### src/rtl/mem_rr_arbiter.sv
// Round-robin arbiter sharing one main-memory port between external storage, I-cache and D-cache.
// Optional watchdog enabled by defining MEMARB_WATCHDOG_EN.
module mem_rr_arbiter #(
   parameter int DATA_WIDTH = 32,
   parameter int ADDR_WIDTH = 16,
   parameter int TIMEOUT    = 255
) (
   input  logic                    clk,
   input  logic                    rst,
   input  logic [2:0]              m_enable,
   input  logic [2:0]              m_rw,
   input  logic [3*ADDR_WIDTH-1:0] m_addr,
   input  logic [3*DATA_WIDTH-1:0] m_write,
   output logic [2:0]              m_grant,
   output logic [2:0]              m_req_data,
   output logic [DATA_WIDTH-1:0]   m_read,
   output logic [2:0]              m_read_valid,
   output logic [2:0]              m_last,
   output logic [ADDR_WIDTH-1:0]   mem_addr,
   output logic                    mem_enable,
   output logic                    mem_rw,
   output logic [DATA_WIDTH-1:0]   mem_write,
   input  logic                    mem_write_req_input,
   input  logic [DATA_WIDTH-1:0]   mem_read,
   input  logic                    mem_read_valid,
   input  logic                    mem_last,
   output logic                    busy,
   output logic [7:0]              last_beats,
   output logic                    bus_error
);

   localparam logic MEM_READ = 1'b0;

   localparam logic [1:0] ST_IDLE = 2'd0;
   localparam logic [1:0] ST_BUSY = 2'd1;
   localparam logic [1:0] ST_GAP  = 2'd2;

   logic [1:0] state_q, state_d;
   logic [2:0] grant_q, grant_d;
   logic [1:0] ptr_q, ptr_d;
   logic [7:0] beat_cnt_q, beat_cnt_d;
   logic [7:0] last_beats_q, last_beats_d;

   logic                  in_busy;
   logic                  beat;
   logic                  timeout;
   logic                  burst_end;
   logic [1:0]            gidx;
   logic [1:0]            ptr_next;
   logic [ADDR_WIDTH-1:0] sel_addr;
   logic [DATA_WIDTH-1:0] sel_wdata;
   logic                  sel_rw;

   function automatic logic [7:0] sat_inc(input logic [7:0] v, input logic en);
      if (en && (v != 8'hFF)) return v + 8'd1;
      return v;
   endfunction

   // Rotate requests so ptr sits at bit 0, take the lowest set bit, rotate back.
   function automatic logic [2:0] rr_pick(input logic [2:0] req, input logic [1:0] ptr);
      logic [5:0] dbl;
      logic [2:0] rot;
      logic [2:0] sel;
      dbl = {req, req};
      case (ptr)
         2'd1:    rot = dbl[3:1];
         2'd2:    rot = dbl[4:2];
         default: rot = dbl[2:0];
      endcase
      sel = rot[0] ? 3'b001 : (rot[1] ? 3'b010 : (rot[2] ? 3'b100 : 3'b000));
      dbl = {sel, sel};
      case (ptr)
         2'd1:    return dbl[4:2];
         2'd2:    return dbl[3:1];
         default: return sel;
      endcase
   endfunction

   assign in_busy   = (state_q == ST_BUSY);
   assign beat      = mem_read_valid | mem_write_req_input;
   assign burst_end = in_busy & (mem_last | timeout);

   always_comb begin
      gidx = 2'd0;
      if (grant_q[1])      gidx = 2'd1;
      else if (grant_q[2]) gidx = 2'd2;
   end

   assign ptr_next = (gidx == 2'd2) ? 2'd0 : gidx + 2'd1;

   always_comb begin
      sel_addr  = m_addr[0 +: ADDR_WIDTH];
      sel_wdata = m_write[0 +: DATA_WIDTH];
      sel_rw    = m_rw[0];
      if (gidx == 2'd1) begin
         sel_addr  = m_addr[ADDR_WIDTH +: ADDR_WIDTH];
         sel_wdata = m_write[DATA_WIDTH +: DATA_WIDTH];
         sel_rw    = m_rw[1];
      end else if (gidx == 2'd2) begin
         sel_addr  = m_addr[2*ADDR_WIDTH +: ADDR_WIDTH];
         sel_wdata = m_write[2*DATA_WIDTH +: DATA_WIDTH];
         sel_rw    = m_rw[2];
      end
   end

`ifdef MEMARB_WATCHDOG_EN
   logic [7:0] idle_cnt_q, idle_cnt_d;
   logic       bus_error_q, bus_error_d;

   assign timeout = in_busy && (idle_cnt_q == 8'(TIMEOUT));

   // Counter is held at zero while idle, so it starts from zero on every grant.
   always_comb begin
      idle_cnt_d  = idle_cnt_q;
      bus_error_d = bus_error_q | timeout;
      if (state_q == ST_IDLE) idle_cnt_d = 8'd0;
      else if (in_busy)       idle_cnt_d = beat ? 8'd0 : sat_inc(idle_cnt_q, 1'b1);
   end

   always_ff @(posedge clk) begin
      if (rst) begin
         idle_cnt_q  <= 8'd0;
         bus_error_q <= 1'b0;
      end else begin
         idle_cnt_q  <= idle_cnt_d;
         bus_error_q <= bus_error_d;
      end
   end

   assign bus_error = bus_error_q;
`else
   logic unused_timeout;
   assign unused_timeout = ^8'(TIMEOUT);
   assign timeout        = 1'b0;
   assign bus_error      = 1'b0;
`endif

   always_comb begin
      state_d      = state_q;
      grant_d      = grant_q;
      ptr_d        = ptr_q;
      beat_cnt_d   = beat_cnt_q;
      last_beats_d = last_beats_q;
      case (state_q)
         ST_IDLE: begin
            if (m_enable != 3'b000) begin
               grant_d    = rr_pick(m_enable, ptr_q);
               beat_cnt_d = 8'd0;
               state_d    = ST_BUSY;
            end
         end
         ST_BUSY: begin
            beat_cnt_d = sat_inc(beat_cnt_q, beat);
            if (burst_end) begin
               last_beats_d = sat_inc(beat_cnt_q, beat);
               ptr_d        = ptr_next;
               grant_d      = 3'b000;
               state_d      = ST_GAP;
            end
         end
         default: state_d = ST_IDLE;
      endcase
   end

   always_ff @(posedge clk) begin
      if (rst) begin
         state_q      <= ST_IDLE;
         grant_q      <= 3'b000;
         ptr_q        <= 2'd0;
         beat_cnt_q   <= 8'd0;
         last_beats_q <= 8'd0;
      end else begin
         state_q      <= state_d;
         grant_q      <= grant_d;
         ptr_q        <= ptr_d;
         beat_cnt_q   <= beat_cnt_d;
         last_beats_q <= last_beats_d;
      end
   end

   // RAM strobes pass straight through to the granted master only.
   assign m_grant      = grant_q;
   assign m_read       = mem_read;
   assign m_read_valid = in_busy ? (grant_q & {3{mem_read_valid}})      : 3'b000;
   assign m_req_data   = in_busy ? (grant_q & {3{mem_write_req_input}}) : 3'b000;
   assign m_last       = burst_end ? grant_q : 3'b000;

   assign mem_enable = in_busy;
   assign mem_rw     = in_busy ? sel_rw : MEM_READ;
   assign mem_addr   = sel_addr;
   assign mem_write  = sel_wdata;
   assign busy       = (state_q != ST_IDLE);
   assign last_beats = last_beats_q;

endmodule

### config.mk
export PLATFORM = ihp-sg13g2
export DESIGN_NAME = mem_rr_arbiter
export DESIGN_NICKNAME = d
export VERILOG_FILES = /design/src/rtl/mem_rr_arbiter.sv
export SDC_FILE = /design/constraint.sdc
export NUM_CORES = 1
export LEC_CHECK = 0
export BUFFER_PORTS_ARGS = -buffer_cell sg13g2_buf_2
export CORE_UTILIZATION = 36
export CTS_CLUSTER_DIAMETER = 50
export CTS_CLUSTER_SIZE = 6
export DETAILED_ROUTE_END_ITERATION = 12
export HOLD_SLACK_MARGIN = 0.02
export PLACE_DENSITY = 0.81
export SYNTH_ARGS = -nofsm -noshare
export SYNTH_HDL_FRONTEND = slang
export SYNTH_SLANG_ARGS = --single-unit
### constraint.sdc
create_clock -name clk -period 1.1 [get_ports clk]
set_input_delay 0.22 -clock clk [delete_from_list [all_inputs] [get_ports clk]]
set_output_delay 0.22 -clock clk [all_outputs]
set_load 0.02 [all_outputs]
==> summary.md, run 1 <==
| Metric | Value |
|---|---|
| Reg2reg path depth | 5 |
| Worst-Skew Late Latency | 190 ps |
| Seq cells post-synth | 23 |
| GRT Residual Overflow | 0 |
| Port Buf Inserts | 225 |
| Final TNS setup | -4070 ps |
| WL Metal2 | 9.75 mm |
| RSZ-0062 raised after global routing | yes |
| Max-fanout violation count | 0 |
| Crit-path max FO | 8 |
| Final WL | 18.3 mm |
| CTS tree | done |
| F_max | 809 MHz |
| Total of max-cap violations | 0 |
| Simple-gate area share of the yosys netlist | 33.8% |
| Total leakage power | 357 nW |
| WP buf/inv | 4 |
| Initial antenna violation count | 0 |
| Via Count | 3,964 |
| Drt drc | 0 |
| ANT cells | 0 |
| Layer with the highest usage | Metal2 |
| Vias in the first global route | 3,594 |
| N_taps | 0 |
| Initial drt markers | 234 |
| Gp weighted congestion | 0.547 |
| Most frequent cells in the layout | buf_2 (238), o21ai_1 (65), nand2_1 (61) |
| Critical path launch point type | flop |
| Clock sink count | 23 |
| Worst path slowest cell | dfrbpq_2 |
| Max_slew headroom | 91.4% |
| Share of cells above drive strength 1 | 46.6% |
| Seq/Total Area, Yosys | 24.3% |
| CP required | 880 ps |
| Final setup margin | -136 ps |
| Post-synthesis cell count | 424 |
| Clk Tree Root Cell | buf_4 |
| Metal2 GRT Util | 26.3% |
| Hold path startpoint | rst |
| Max-slew violations | 0 |
| Critical path data arrival time | 1020 ps |
| Metal4 Use GR | 0.375% |
| Predominant post-synthesis flop cell | dfrbpq_1 |
| Initial Utilization | 37.4% |
| Synth warnings | 1 |
| CP delay by family, top | buffers and inverters |
| Final Skew | 2.90 ps |
| Commonest non-fill, non-tap cell in the layout | buf_2 |
| Mux contribution to synthesized area | 0.782% |
| Area Growth Syn to Fin | 69.4% |
| Clk pin slew, worst setup/hold paths | 40 ps |
| Main combinational cell family by area after synthesis | simple AND/OR/NAND/NOR gates |
| Drt wl/cell | 26.2 um |
| Final count of hold timing violations | 0 |
| Worst hold endpoint | ptr_q[0] |
| Mapped cell area | 4640 um^2 |
| WHS Path Cells | 2 |
| I/O pin total | 291 |
| Die width | 149 um |
| Complex-gate fraction of the synthesized area | 28.1% |
| Largest net degree at the start of global routing | 9 |
| # setup viols final | 48 |
| GR Layer Usage Metal3 | 14.6% |
| HPWL after detailed placement | 14.9 mm |
| Max rail drop VDD | 0.00425 V |
| Reg2Reg Setup Slack | 50 ps |
| CTS Buf Count | 5 |
| Worst-Margin Slew | 215 ps |
| Kind of critical path | flop to primary output |
| GRT Total Usage | 9.97% |
| Area of the core | 12,400 um^2 |
| Status | finished with violations |
| Via/cell ratio | 5.68 |
| Pre-CTS setup slack | -88.8 ps |
| NumNets Final | 886 |
| Critical path capture point type | primary output |
| H-tree levels | 2 |
| Rows | 29 |
| Tot Pwr | 2.71 mW |
| Die ar. | 22,100 um^2 |
| Hold Crit Class | primary input to flop |
| Metal3 wire len | 7.57 mm |
| Final ANT Viol Nets | 0 |
| Yosys cell types | 33 |
| DRT Pass-1 Iters | 5 |
| XOR/XNOR Fraction of Synth Area | 0.938% |
| Mapped Avg Cell Area | 10.9 um^2 |
| Reg-to-Reg End | last_beats[6] |
| Metal4 wire len | 943 um |
| Fin crit share | 112% |
| First-pass GRT wire length | 25.1 mm |
| Fill count | 650 |
| Max stage delay on crit path | 220 ps |
| Violated checks | setup timing |
| CTS Buffer Depth | 2 |
| FF+latch area | 1140 um^2 |
| Minimum clock period | 1240 ps |
| Multi-input gate area | 3100 um^2 |
| Vert. Die Dim | 149 um |
| Power Dens Cells | 345 nW/um^2 |
| RR Startpoint | beat_cnt_q[0] |
| Critical path, cell by cell | buf_1 > buf_8 > buf_4 > nor2b_1 > a21oi_1 > o21ai_1 > buf_2 |
-- per-layer routing --
| layer | part of all wire, % | vias to the layer above |
|---|---|---|
| Metal1 | - | 1943 |
| Metal2 | 53 | 1820 |
| Metal3 | 41 | 197 |
| Metal4 | 5.2 | 4 |
| Metal5 | 0.016 | - |
-- worst max path at each step --
stage,slack [ps],start,endpoint,cells past startpoint
after CTS,-130,m_grant[2],mem_write[10],7
final,-140,m_grant[2],mem_write[25],7
after detailed placement,-90,m_grant[2],mem_addr[6],7
after global placement,70,m_enable[2],beat_cnt_q[6],5
after floorplan,-30,m_grant[2],mem_addr[0],5
after global routing,-220,m_grant[2],mem_write[25],7
-- power breakdown --
part | internal, mW | total [mW] | switching (mW)
Sequential | 1.18 | 1.20 | 0.0219
Clock | 0.170 | 0.355 | 0.184
Combinational | 0.565 | 1.15 | 0.587
Total | 1.92 | 2.71 | 0.793
-- what timing repair did --
| item | CTS | global route |
|---|---|---|
| setup buffers | 10 | 13 |
| hold endpoints to repair | 0 | 0 |
| endpoints found under the setup margin | 61 | 71 |
| resized for setup | 54 | 55 |
| hold buffers | 0 | 0 |
| gates cloned | 0 | 0 |
| pin swaps | 7 | 19 |
-- cells in the mapped netlist (2+ instances only) --
cell	instances	area share (%)
buf_1	62	9.7
nor2b_1	48	9.4
nor2_1	16	2.5
a221oi_1	4	1.3
o21ai_1	65	13
nand2b_1	10	2.0
nand3_1	5	0.98
nand3b_1	2	0.55
mux2_1	2	0.78
or3_1	2	0.55
inv_1	11	1.3
nor3_1	11	2.2
and3_1	6	1.6
a21o_1	4	1.1
and2_1	3	0.59
dfrbpq_1	23	24
and4_1	3	0.94
a22oi_1	3	0.70
and4_2	2	0.70
xnor2_1	3	0.94
buf_4	2	0.63
a21oi_1	63	12
or2_1	3	0.59
nand2_1	62	9.7
-- flip-flops by register name (all words and copies together), names as in the netlist --
| name | flops |
|---|---|
| m_grant | 3 |
| last_beats | 8 |
| beat_cnt_q | 8 |
| state_q | 2 |
| ptr_q | 2 |
-- cell type report --
type	count	area share (%)
inverter	11	0.808
clock inverter	1	0.0692
tie	24	2.22
sequential	23	14.4
timing repair buffer	311	42.1
clock buffer	5	0.923
multi-input combinational	323	39.4
-- metrics by stage --
| stage | area [um^2] | hold WS (ps) | cells | utilization, % |
|---|---|---|---|---|
| after floorplan | 4800 | 279 | 446 | - |
| after global placement | 6930 | 308 | 669 | 55.8 |
| after detailed placement | 6930 | 302 | 670 | 55.8 |
| after CTS | 7470 | 201 | 686 | 60.2 |
| after global routing | 7860 | 203 | 698 | 63.3 |
| final | 7860 | 210 | 698 | 63.3 |
-- kinds of logic (layout without fill, tap and decap cells) --
kind of cell,Yosys count,after routing
compound gates,139,139
simple gates,179,179
flops,23,23
other cells,2,24
xor+xnor,3,3
mux,2,2
buf+inv,76,328
(Power assumes the default switching activity.)
==> run 2, diff against run 1 <==
--- a/config.mk
+++ b/config.mk
@@ -12,6 +12,7 @@
 export DETAILED_ROUTE_END_ITERATION = 12
 export HOLD_SLACK_MARGIN = 0.02
 export PLACE_DENSITY = 0.81
+export SETUP_SLACK_MARGIN = 0.02
 export SYNTH_ARGS = -nofsm -noshare
 export SYNTH_HDL_FRONTEND = slang
 export SYNTH_SLANG_ARGS = --single-unit
==> run 2 against run 1 <==
Net effect: the run still ends with setup timing unresolved; maximum frequency increased by 1.6%; utilization grew 0.35 points; non-clock buffer count down 10; hold slack gained 75 ps; sequential share of layout area is 0.080 points lower; total power increased by 0.47%; highest routed layer unchanged.
==> summary.md, run 2 (synthesis gave the netlist of run 1 again) <==
| Metric | Value |
|---|---|
| Die width | 149 um (unchanged) |
| Final count of hold timing violations | 0 (unchanged) |
| Tot Pwr | 2.72 mW (+0.47%) |
| Violated checks | setup timing |
| Metal3 wire len | 8.29 mm (+9.4%) |
| Crit-path max FO | 8 (unchanged) |
| Kind of critical path | flop to primary output |
| I/O pin total | 291 (unchanged) |
| Commonest non-fill, non-tap cell in the layout | buf_2 |
| Fin crit share | 111% (-1.8 points) |
| GRT Residual Overflow | 0 (unchanged) |
| Metal4 wire len | 1.03 mm (+9.4%) |
| Pre-CTS setup slack | 28.7 ps (+117 ps) |
| DRT Pass-1 Iters | 4 (-1) |
| Final Skew | 2.42 ps (-0.478 ps) |
| Critical path capture point type | primary output |
| Initial drt markers | 294 (+26%) |
| Area of the core | 12,400 um^2 (unchanged) |
| Worst-Skew Late Latency | 190 ps (about the same) |
| Drt drc | 0 (unchanged) |
| F_max | 822 MHz (+1.6%) |
| Final ANT Viol Nets | 0 (unchanged) |
| Worst-Margin Slew | 241 ps (+26.2 ps) |
| H-tree levels | 2 (unchanged) |
| CTS Buffer Depth | 2 (unchanged) |
| Minimum clock period | 1220 ps (-20.0 ps) |
| Post-route non-filler standard cell count | 688 (-1.4%) |
| Final WL | 19.3 mm (+5.4%) |
| N_taps | 0 (unchanged) |
| Rows | 29 (unchanged) |
| Max rail drop VDD | 0.00511 V (+20%) |
| Port Buf Inserts | 225 (unchanged) |
| Max-slew violations | 0 (unchanged) |
| Final std cell area, no fill | 7910 um^2 (+0.55%) |
| NumNets Final | 876 (-1.1%) |
| Vert. Die Dim | 149 um (unchanged) |
| Total leakage power | 353 nW (-1.3%) |
| WL Metal2 | 9.93 mm (+1.9%) |
| Status | finished with violations |
| Via Count | 3,953 (-0.28%) |
| CP required | 880 ps (about the same) |
| Hold Crit Class | primary input to flop |
| Total of max-cap violations | 0 (unchanged) |
| Most frequent cells in the layout | buf_2 (239), o21ai_1 (65), nand2_1 (61) |
| RSZ-0062 raised after global routing | yes |
| Vias in the first global route | 3,701 (+3.0%) |
| Gp weighted congestion | 0.528 (-3.4%) |
| Share of cells above drive strength 1 | 48.7% (+2.1 points) |
| Clock sink count | 23 (unchanged) |
| Cells after DPL | 668 (-0.30%) |
| Max-fanout violation count | 0 (unchanged) |
| Drt wl/cell | 28.0 um (+6.9%) |
| Initial Utilization | 37.4% (unchanged) |
| Initial antenna violation count | 0 (unchanged) |
| Final setup margin | -116 ps (+20.0 ps) |
| Max_slew headroom | 90.4% (-1.0 points) |
| Finished Core Util | 63.7% (+0.35 points) |
| HPWL after detailed placement | 15.5 mm (+3.7%) |
| Power Dens Cells | 344 nW/um^2 (about the same) |
| CTS tree | done |
| ANT cells | 0 (unchanged) |
| Largest net degree at the start of global routing | 9 (unchanged) |
| Via/cell ratio | 5.75 (+1.2%) |
| GRT Total Usage | 10.5% (+0.52 points) |
| Die ar. | 22,100 um^2 (unchanged) |
| CTS Hold Bufs | 0 (unchanged) |
| Critical path data arrival time | 1000 ps (-20 ps) |
| Placed inst area | 6980 um^2 (+0.65%) |
| # setup viols final | 51 (+6.3%) |
| Clk Tree Root Cell | buf_4 |
| Fill count | 669 (+2.9%) |
| Area Growth Syn to Fin | 70.4% |
| CTS Buf Count | 5 (unchanged) |
| First-pass GRT wire length | 26.1 mm (+4.0%) |
| Critical path launch point type | flop |
| Clk pin slew, worst setup/hold paths | 40 ps (about the same) |
[run 2: timing repair]
action / CTS / global route
endpoints found under the hold margin: 0 / 0
setup buffers: 5 / 9
setup endpoints to repair: 62 / 72
pin swaps: 10 / 35
gates resized for setup: 36 / 75
[run 2: per-layer routing]
metal   GRT usage, %  up-vias  share of wire (%)
Metal1             -     1926                  -
Metal2          26.3     1858                 52
Metal3          16.5      167                 43
Metal4         0.271        2                5.4
Metal5             0        -              0.042
[run 2: critical path, stage by stage, from the launching register on]
cell,delay (ps)
dfrbpq_2,200
buf_8,90
buf_16,80
buf_16,80
nor2b_2,60
a21oi_2,40
o21ai_1,120
buf_2,140
[run 2: power by group]
group | switching (mW) | internal (mW)
Clock | 0.175 | 0.170
Combinational | 0.598 | 0.576
Sequential | 0.0215 | 1.18
Total | 0.795 | 1.93
[run 2: metrics by stage]
stage | hold WS (ps) | setup TNS (ps)
after global placement | 304 | 0
after floorplan | 279 | 0
after global routing | 278 | -7560
after detailed placement | 307 | 0
after CTS | 271 | -3550
final | 284 | -3350
[run 2: area by class of cell]
type                       count  area (um^2)  share of cell area [%]
timing repair buffer         301         3280                    41.5
clock inverter                 1         5.44                  0.0688
clock buffer                   5         72.6                   0.918
multi-input combinational    323         3180                    40.2
inverter                      11         59.9                   0.757
tie                           24          174                    2.20
sequential                    23         1140                    14.4
[run 2: final timing paths]
path | start | end | slack (ps) | depth (start not counted)
max | m_grant[2] | mem_write[24] | -120 | 7
min | m_enable[2] | m_grant[2] | 280 | 4
max reg2reg | state_q[1] | last_beats[4] | 50 | 7
min reg2reg | beat_cnt_q[7] | beat_cnt_q[7] | 320 | 2
==> run 3, diff against run 2 <==
--- a/config.mk
+++ b/config.mk
@@ -13,6 +13,7 @@
 export HOLD_SLACK_MARGIN = 0.02
 export PLACE_DENSITY = 0.81
 export SETUP_SLACK_MARGIN = 0.02
+export SKIP_LAST_GASP = 1
 export SYNTH_ARGS = -nofsm -noshare
 export SYNTH_HDL_FRONTEND = slang
 export SYNTH_SLANG_ARGS = --single-unit
==> run 3 against run 2 <==
Net effect: the run still ends with setup timing unresolved; combinational power barely moved; utilization fell by 0.073 points; first-iteration DRC count rose by 6.8%; total power barely moved; hold slack barely moved; non-clock buffer count did not move; count of clock-buffer cells in the layout did not move; register-to-register slack barely moved; sequential cell count did not move; largest power group unchanged; routed wire length barely moved; clock skew barely moved.
==> summary.md, run 3 (synthesis gave the netlist of run 1 again) <==
| Metric | Value |
|---|---|
| Max rail drop VDD | 0.00511 V (about the same) |
| HPWL after detailed placement | 15.5 mm (unchanged) |
| Fin crit share | 111% (+0.28 points) |
| Status | finished with violations |
| DRT Pass-1 Iters | 4 (unchanged) |
| CTS tree | done |
| NumNets Final | 876 (unchanged) |
| Vias in the first global route | 3,697 (-0.11%) |
| Comb pwr share | 43.1% (about the same) |
| Initial drt markers | 314 (+6.8%) |
| Most frequent cells in the layout | buf_2 (237), o21ai_1 (65), nand2_1 (61) |
| Fill count | 670 (+0.15%) |
| Sw power | 796 uW (+0.13%) |
| Port Buf Inserts | 225 (unchanged) |
| Power Dens Cells | 345 nW/um^2 (+0.11%) |
| Final std cell area, no fill | 7900 um^2 (-0.11%) |
| Placed inst area | 6980 um^2 (unchanged) |
| F_max | 820 MHz (-0.25%) |
| Commonest non-fill, non-tap cell in the layout | buf_2 |
| I/O pin total | 291 (unchanged) |
| Cells after DPL | 668 (unchanged) |
| Post-route non-filler standard cell count | 688 (unchanged) |
| CTS Buffer Depth | 2 (unchanged) |
| Kind of critical path | flop to primary output |
| Max-slew violations | 0 (unchanged) |
| Reg2Reg Setup Slack | 50 ps (about the same) |
| Worst-Margin Slew | 241 ps (-0.0968 ps) |
| Via Count | 3,925 (-0.71%) |
| Vert. Die Dim | 149 um (unchanged) |
| Die width | 149 um (unchanged) |
| Gp weighted congestion | 0.528 (unchanged) |
| Final TNS setup | -3470 ps (-123 ps) |
| Die ar. | 22,100 um^2 (unchanged) |
| Final ANT Viol Nets | 0 (unchanged) |
| Finished Core Util | 63.6% (-0.073 points) |
| Clk Tree Root Cell | buf_4 |
| CTS Hold Bufs | 0 (unchanged) |
| Clock sink count | 23 (unchanged) |
| H-tree levels | 2 (unchanged) |
| Int Pwr | 1.93 mW (about the same) |
| GRT Residual Overflow | 0 (unchanged) |
| Violated checks | setup timing |
| GRT Total Usage | 10.5% (about the same) |
| Drt wl/cell | 28.0 um (about the same) |
| Reg2reg path depth | 7 (unchanged) |
| Final Skew | 2.39 ps (-0.0303 ps) |
| Drt drc | 0 (unchanged) |
| Rows | 29 (unchanged) |
| Area Growth Syn to Fin | 70.2% |
| Hold Crit Class | primary input to flop |
| Via/cell ratio | 5.70 (-0.71%) |
| # setup viols final | 52 (+2.0%) |
| WL Metal2 | 10.0 mm (+1.1%) |
| Worst-Skew Late Latency | 190 ps (about the same) |
| Minimum clock period | 1220 ps (+3.07 ps) |
| Total leakage power | 353 nW (about the same) |
| Sw Share | 29.2% (+0.038 points) |
| First-pass GRT wire length | 26.1 mm (about the same) |
| WHS Path Cells | 4 (unchanged) |
| Metal4 wire len | 876 um (-15%) |
| Share of cells above drive strength 1 | 48.3% (-0.44 points) |
| CTS Buf Count | 5 (unchanged) |
| Clk pin slew, worst setup/hold paths | 40 ps (about the same) |
| Crit-path max FO | 8 (unchanged) |
| Critical path data arrival time | 1000 ps (about the same) |
| Clk pwr share | 12.7% (about the same) |
| Max-fanout violation count | 0 (unchanged) |
| Total of max-cap violations | 0 (unchanged) |
| Metal3 wire len | 8.33 mm (+0.53%) |
| Critical path capture point type | primary output |
| Final setup margin | -119 ps (-3.07 ps) |
| RSZ-0062 raised after global routing | yes |
| ANT cells | 0 (unchanged) |
| Critical path launch point type | flop |
| CP required | 880 ps (about the same) |
| Largest net degree at the start of global routing | 9 (unchanged) |
| Final count of hold timing violations | 0 (unchanged) |
| Initial Utilization | 37.4% (unchanged) |
| N_taps | 0 (unchanged) |
| Final WL | 19.2 mm (about the same) |
| Initial antenna violation count | 0 (unchanged) |
| Max_slew headroom | 90.4% (about the same) |
| Sequential power share | 44.2% (about the same) |
| Area of the core | 12,400 um^2 (unchanged) |
==> run 3: cell count changes in the layout (fill, tap and decap cells not counted) <==
cell and change:
a21oi_2 -1, a21oi_1 +1, buf_1 +2, buf_2 -2
==> run 3: power by group through the flow <==
| stage | clock network (mW) | registers [mW] | logic [mW] |
|---|---|---|---|
| 5_1_grt | 0.387 | 1.21 | 1.25 |
| 3_3_place_gp | 0 | 1.21 | 0.973 |
| 6_report | 0.346 | 1.20 | 1.17 |
| 3_5_place_dp | 0 | 1.22 | 0.996 |
| 4_1_cts | 0.360 | 1.20 | 1.05 |
| 2_1_floorplan | 0 | 1.22 | 0.540 |
==> run 3: worst max-delay path: stages, from the launching register on <==
cell and delay [ps]:
dfrbpq_2 200, buf_8 100, buf_16 80, buf_16 80
nor2b_2 60, a21oi_2 40, o21ai_1 120, buf_2 140
==> run 3: routing by layer <==
| metal | global-route usage (%) | vias up | share of wire, % |
|---|---|---|---|
| Metal5 | 0 | - | 0 |
| Metal4 | 0.271 | 0 | 4.6 |
| Metal3 | 16.4 | 155 | 43 |
| Metal2 | 26.4 | 1845 | 52 |
| Metal1 | - | 1925 | - |
==> run 3: what timing repair did <==
action | in CTS | in global routing
setup endpoints to repair | 62 | 72
resized for setup | 35 | 73
setup buffers | 5 | 9
pin swaps | 10 | 34
==> run 3: worst paths after layout <==
check / to / start
worst min-delay path: m_grant[2] / m_enable[2]
worst max register to register: last_beats[4] / state_q[1]
worst min register to register: last_beats[1] / last_beats[1]
worst max-delay path: mem_write[24] / m_grant[2]
==> run 3: metrics by stage <==
stage                     setup slack [ps]  hold WS [ps]  power, mW
after floorplan                       35.5           279       1.77
after global placement                66.0           304       2.19
after detailed placement              28.7           307       2.21
after CTS                            -98.9           271       2.61
after global routing                  -186           278       2.85
final                                 -119           284       2.72
==> run 3: layout make-up <==
class / count / area (um^2) / share of cell area, %
Inverter: 11 / 59.9 / 0.758
Timing Repair Buffer: 301 / 3280 / 41.5
Multi-Input combinational cell: 323 / 3170 / 40.2
Clock buffer: 5 / 72.6 / 0.919
Clock inverter: 1 / 5.44 / 0.0689
Sequential cell: 23 / 1140 / 14.4
Tie cell: 24 / 174 / 2.21
